File: src/rtl/ram_fifo_ctrl_pkg.sv
// rtl/ram_fifo_ctrl_pkg.sv - shared defaults for the RAM-backed FWFT FIFO
package ram_fifo_ctrl_pkg;

  localparam int DEF_DW    = 8;
  localparam int DEF_DEPTH = 256;

endpackage

File: src/rtl/ram_fifo_ctrl_sdcram.sv
// rtl/ram_fifo_ctrl_sdcram.sv - simple dual-port RAM, registered read port
// Contents are never cleared; the read port returns the word at addr_b one edge later.
module SdcRam #(
  parameter int DW    = 8,
  parameter int WORDS = 256
) (
  input  logic                     clk_a,
  input  logic                     wr_a,
  input  logic [$clog2(WORDS)-1:0] addr_a,
  input  logic [DW-1:0]            din_a,
  input  logic                     clk_b,
  input  logic [$clog2(WORDS)-1:0] addr_b,
  output logic [DW-1:0]            qout_b
);

  logic [DW-1:0] mem [WORDS];

  always_ff @(posedge clk_a) begin
    if (wr_a) begin
      mem[addr_a] <= din_a;
    end
  end

  always_ff @(posedge clk_b) begin
    qout_b <= mem[addr_b];
  end

endmodule

File: src/rtl/ram_fifo_ctrl.sv
// rtl/ram_fifo_ctrl.sv - first-word-fall-through FIFO controller over SdcRam
// count includes the displayed head, so the writer can never reach the head slot.
module ram_fifo_ctrl
  import ram_fifo_ctrl_pkg::*;
#(
  parameter int DW    = DEF_DW,
  parameter int DEPTH = DEF_DEPTH
) (
  input  logic                     clk,
  input  logic                     rst_n,
  input  logic                     in_valid,
  output logic                     in_ready,
  input  logic [DW-1:0]            in_data,
  output logic                     out_valid,
  input  logic                     out_ready,
  output logic [DW-1:0]            out_data,
  output logic [$clog2(DEPTH):0]   count
);

  localparam int AW = $clog2(DEPTH);
  localparam int CW = AW + 1;
  localparam logic [CW-1:0] FULL = CW'(DEPTH);

  logic [AW-1:0] wr_ptr;
  logic [AW-1:0] rd_ptr;
  logic [AW-1:0] addr_b;
  logic [CW-1:0] unfetched;
  logic          push;
  logic          pop;
  logic          fetch;

  assign in_ready  = rst_n & (count != FULL);
  assign push      = in_valid & in_ready;
  assign pop       = out_valid & out_ready;
  assign unfetched = count - CW'(out_valid);
  assign fetch     = (unfetched != '0) & (~out_valid | out_ready);

  // Without a fetch, keep re-reading the head so qout_b stays put during a stall.
  assign addr_b = fetch ? rd_ptr : rd_ptr - AW'(1);

  always_ff @(posedge clk) begin
    if (!rst_n) begin
      wr_ptr    <= '0;
      rd_ptr    <= '0;
      count     <= '0;
      out_valid <= 1'b0;
    end else begin
      if (push) begin
        wr_ptr <= wr_ptr + AW'(1);
      end
      if (fetch) begin
        rd_ptr <= rd_ptr + AW'(1);
      end
      case ({push, pop})
        2'b10:   count <= count + CW'(1);
        2'b01:   count <= count - CW'(1);
        default: count <= count;
      endcase
      if (fetch) begin
        out_valid <= 1'b1;
      end else if (pop) begin
        out_valid <= 1'b0;
      end
    end
  end

  SdcRam #(
    .DW    (DW),
    .WORDS (DEPTH)
  ) u_ram (
    .clk_a  (clk),
    .wr_a   (push),
    .addr_a (wr_ptr),
    .din_a  (in_data),
    .clk_b  (clk),
    .addr_b (addr_b),
    .qout_b (out_data)
  );

endmodule

File: config.mk
export PLATFORM = asap7
export DESIGN_NAME = ram_fifo_ctrl
export DESIGN_NICKNAME = d
export VERILOG_FILES = /design/src/rtl/ram_fifo_ctrl_pkg.sv /design/src/rtl/ram_fifo_ctrl_sdcram.sv /design/src/rtl/ram_fifo_ctrl.sv
export SDC_FILE = /design/constraint.sdc
export NUM_CORES = 2
export LEC_CHECK = 0
export BUFFER_PORTS_ARGS = -buffer_cell BUFx4_ASAP7_75t_R
export CORE_UTILIZATION = 40
export CORNER = BC
export CTS_CLUSTER_DIAMETER = 10
export CTS_CLUSTER_SIZE = 30
export DETAILED_ROUTE_END_ITERATION = 10
export SYNTH_ARGS = -nofsm -noshare
export SYNTH_HDL_FRONTEND = slang
export SYNTH_SLANG_ARGS = --single-unit
File: constraint.sdc
# times in ps, capacitances in fF
create_clock -name clk -period 325 [get_ports clk]
set_input_delay 48.75 -clock clk [delete_from_list [all_inputs] [get_ports clk]]
set_output_delay 48.75 -clock clk [all_outputs]
set_load 2 [all_outputs]
==> results <==
- The run finished, with violations left.
- The checks that failed: negative setup slack.
- For the pin with the worst max-slew slack, the measured transition is around 240 ps.
- Across every metal layer, demand over resource in global routing totals 0.128.
- In this run the tightest slew margin relative to its limit is 0.258.
- The routed layout has about 130k vias.
- The die is 65.8 um wide.
- The number of port buffers is 30.
- The count of final hold-check violations is 0.
- Setup violations remaining at the end of the flow were counted as 9.
- The critical path buffer and inverter count is 6.
- The post-layout minimum cycle time is slightly above 400 ps.
- The via count of the first global-routing pass is 110k.
- The signed area change from the synthesized netlist to the final layout is 8.99%.
- The residual overflow from global routing is 0.
- The combined area of all synthesized cells is ~0.0016 mm2.
- For this run, the number of Yosys warnings is 1.
- The critical path endpoint is u_ram.qout_b[4]$_DFF_P_.
- The share of the clock period used by the worst path is 1.27.
- DFFHQNx1_ASAP7_75t_R takes more of the synthesized area than any other cell.
- The commonest cells after synthesis are NAND2x1_ASAP7_75t_R (2,114), DFFHQNx1_ASAP7_75t_R (2,082), OA21x2_ASAP7_75t_R (1,833).
- The part of the Yosys area used for sequential elements is 0.373.
- The routed design uses approximately 24,000 um of M3 wire.
- The cell count after synthesis is ~13k.
- The M2 usage is 0.306.
- The H-tree depth reported by CTS is 3.
- The critical path in this run is classified as register to register.
- In this run the critical register-to-register path is launched from out_valid$_SDFFE_PN0P_.
- The number of top-level pins is 31.
- After routing, the total negative slack on setup checks comes to -675 ps.
- In the final layout, the share of cells above drive strength 1 is 0.299.
- The area of the die is 0.00433 mm2.
- Clock skew on the completed layout was measured at 15.2 ps.
- By area the synthesized netlist is led by DFFHQNx1_ASAP7_75t_R (37%), OA21x2_ASAP7_75t_R (11%), NAND2x1_ASAP7_75t_R (11%).
- The TritonCTS clock tree is done.
- At the worst endpoint, the arrival time is 510 ps.
- The routed wire length is 48,600 um.
- From bottom edge to top edge, the die measures 65.8 um.
- Grouping stages by cell kind, the critical path spends the most delay in simple AND/OR/NAND/NOR gates.
- The cell leakage power is 1350 nW.
- On the worst path, the slowest cell contributes a delay of about 42 ps.
- The startpoint class of the critical path is a register.
- The number of clock buffers added by TritonCTS is ~120.
- The register bit count reported by yosys is between 2k and 2.5k.
- The path class of the tightest hold or removal check is input port to register.
- For this configuration, the core starts out at a cell density of 0.402.
- The register-to-register setup slack is -87 ps.
- The global placement routability congestion is 0.608.
- The number of vias per cell is 9.16.
- A synthesized cell averages approximately 0.12 um2.
- The fmax is approximately 2.4 GHz.
- Setup repair after global routing could not meet its margin everywhere.
- Yosys instantiated no cell more often than NAND2x1_ASAP7_75t_R.
- The detailed router put a total of around 18,000 um of wire on M2.
- The power density of the placed cells is 26,300 mW/mm2.
- IR analysis of the VDD net gives a maximum drop of 9620 uV.
- The master of the slowest instance on the critical path is DFFHQNx1_ASAP7_75t_R.
- The clock-pin transition on the worst setup and hold timing paths is 14 ps.
- The initialized floorplan defines between 200 and 250 standard-cell rows.
- The post-synth net total is 13.2k.
- The maximum clock insertion buffer count is 4.
- The global routing M3 resource utilization is 0.261.
- The number of max-slew violations in the final report was 0.
- The DRC violation count after routing is 0.
- The launch point of the critical path is out_valid$_SDFFE_PN0P_.
- The root buffer cell is BUFx16f_ASAP7_75t_R.
- The first-pass GRT wire length is about 70,000 um.
- After detailed routing, the average wire length per cell comes to ~3.5 um.
- The number of clock sinks is roughly 2.1k.
- In the post-route analysis, the smallest setup slack over all paths is -86.7 ps.
- The first TritonRoute pass finished after 8 iterations.
- The tool flagged a number of max-cap violations equal to 0.
- Of all nets on the critical path, the largest fanout is 11.
- In this run the critical register-to-register path is captured at u_ram.qout_b[4]$_DFF_P_.
- The share of synthesized area in the top cell type comes to 0.373.
- The clock reaches the later pin of the worst-skew pair after 108 ps.
- The repair_antennas step left the layout with diodes totalling 0.
- The count of cell types in the netlist is 46.
- In the synthesized netlist the async set-or-reset flop fraction comes to 0.
- The number of logic stages on the critical path including buffering is 15.
- Entering global routing, the biggest net connects 100 pins.
- Including well taps, the total number of placed cells is between 10k and 15k.
- The kind of end point of the critical path is a register.
- After the last flow step, the layout net total stands at 13.2k.
- The signal on the critical path passes through XNOR2x2 > AO32x2 > BUFx6f > BUFx6f > NAND2x2 > BUFx12f > BUFx12f > BUFx3 > BUFx3 > AO21x1 > AND5x1 > OA33x2 > AND3x1 > NOR2x1 > AND4x1.
- For this block, the initial DRC count from the detailed router was around 3.2k.
- Excluding fillers, the count of instances in the completed layout stands at about 14k.
- The HPWL after detailed placement is around 33,000 um.
- The residual antenna-violating net count after detailed routing is 0.
- For the worst flop-to-flop path, the logic depth is 15.
- After global routing, the most crowded layer is M2.
- In the synthesized netlist the dominant register cell turns out to be DFFHQNx1_ASAP7_75t_R.
- The standard cell core area is 0.00404 mm2.
- The total length of routed M4 wires is about 6000 um.
- In the global route stage, M4 resource usage came out at 0.0315.
- The endpoint required time on the critical path is about 420 ps.
-- power by group --
group / switching, mW / leakage, nW / total (mW) / internal (mW)
Clock: 4.28 / 68.2 / 9.76 / 5.48
Sequential: 0.0887 / 269 / 9.86 / 9.78
Combinational: 14.1 / 1010 / 27.0 / 12.9
Total: 18.5 / 1350 / 46.7 / 28.2
-- worst min-delay path by stage --
stage                                      startpoint  cells past startpoint                          end
after floorplan           u_ram.mem[116][6]$_DFFE_PP_                      1  u_ram.mem[116][6]$_DFFE_PP_
after global placement    u_ram.mem[181][6]$_DFFE_PP_                      1  u_ram.mem[181][6]$_DFFE_PP_
after detailed placement  u_ram.mem[116][6]$_DFFE_PP_                      1  u_ram.mem[116][6]$_DFFE_PP_
after CTS                                       rst_n                      8       rd_ptr[0]$_SDFFE_PN0P_
after global routing                            rst_n                      6        count[4]$_SDFFE_PN0P_
final                                           rst_n                      8       rd_ptr[0]$_SDFFE_PN0P_
-- sequential cells by signal, summed over array words and instances (netlist names) --
name / count
u_ram.mem: 2048
count: 9
rd_ptr: 8
u_ram.qout_b: 8
wr_ptr: 8
out_valid: 1
-- through the flow --
step	worst slack [ps]	utilization	total power, mW	hold slack [ps]	cell area [um2]
floorplan	-11.7	-	30.2	36.4	1630
global placement	-74.1	0.416	36.0	38.1	1680
detailed placement	-75.5	0.416	36.1	38.7	1680
CTS	-66.5	0.438	46.1	4.05	1770
global route	-86.1	0.439	47.6	15.0	1770
finish	-86.7	0.439	46.7	22.6	1770
-- final cells by class --
type,count,area [um2]
fillers,18700,2270
clock buffers,138,55.3
flip-flops and latches,2082,607
clock inverters,81,21.2
inverters,295,13.0
multi-input cells,9396,906
well taps,707,20.6
repair buffers,1303,150
-- layer usage --
layer | part of all wire | vias up
M1 | - | 45900
M4 | 0.12 | 766
M7 | 0.00097 | -
M6 | 0.00056 | 8
M2 | 0.37 | 72200
M5 | 0.028 | 18
M3 | 0.48 | 9365
-- placed cells by master, fill, tap and decap left out, drive strengths merged, types with 16 or more instances in the layout --
master   instances
NAND2         2116
DFFHQN        2082
OA21          1833
OR3           1630
BUF           1441
AO21           898
AND3           792
NOR2           491
OAI21          329
INV            329
AND4           191
AND5           185
OR2            151
OR4            128
NAND3          106
OA211           95
OA22            86
AND2            74
AO33            53
CKINVDC         47
OA222           36
OA33            35
AO221           32
OA31            23
OAI22           20
AO22            17
AOI21           16
-- tightest hold or removal path: stages --
cell                delay (ps)
BUFx2_ASAP7_75t_R           10
BUFx2_ASAP7_75t_R           12
BUFx4_ASAP7_75t_R           17
BUFx2_ASAP7_75t_R           14
INVx1_ASAP7_75t_R            8
BUFx2_ASAP7_75t_R           14
NOR2x1_ASAP7_75t_R           7
BUFx2_ASAP7_75t_R           13
-- timing repair --
| item | in CTS | in global routing |
|---|---|---|
| hold buffers | 34 | 0 |
| gates cloned | 8 | 4 |
| endpoints found under the setup margin | 9 | 646 |
| pin swaps | 27 | 23 |
| endpoints found under the hold margin | 317 | 0 |
| setup buffers | 33 | 14 |
| gates resized for setup | 65 | 37 |
-- kinds of logic (layout without fill, tap and decap cells) --
logic type / after synthesis / count (layout) / share of synthesized area
AOI/OAI and AO/OA: 3509 / 3509 / 0.227
xor gates and xnor gates: 18 / 18 / 0.00177
adders and majority gates: 1 / 1 / 0.000125
buffers and inverters: 1660 / 1817 / 0.0706
DFF: 2082 / 2082 / 0.373
and+or+nand+nor: 5868 / 5868 / 0.327
No activity file was read; power rests on OpenSTA's default activity.
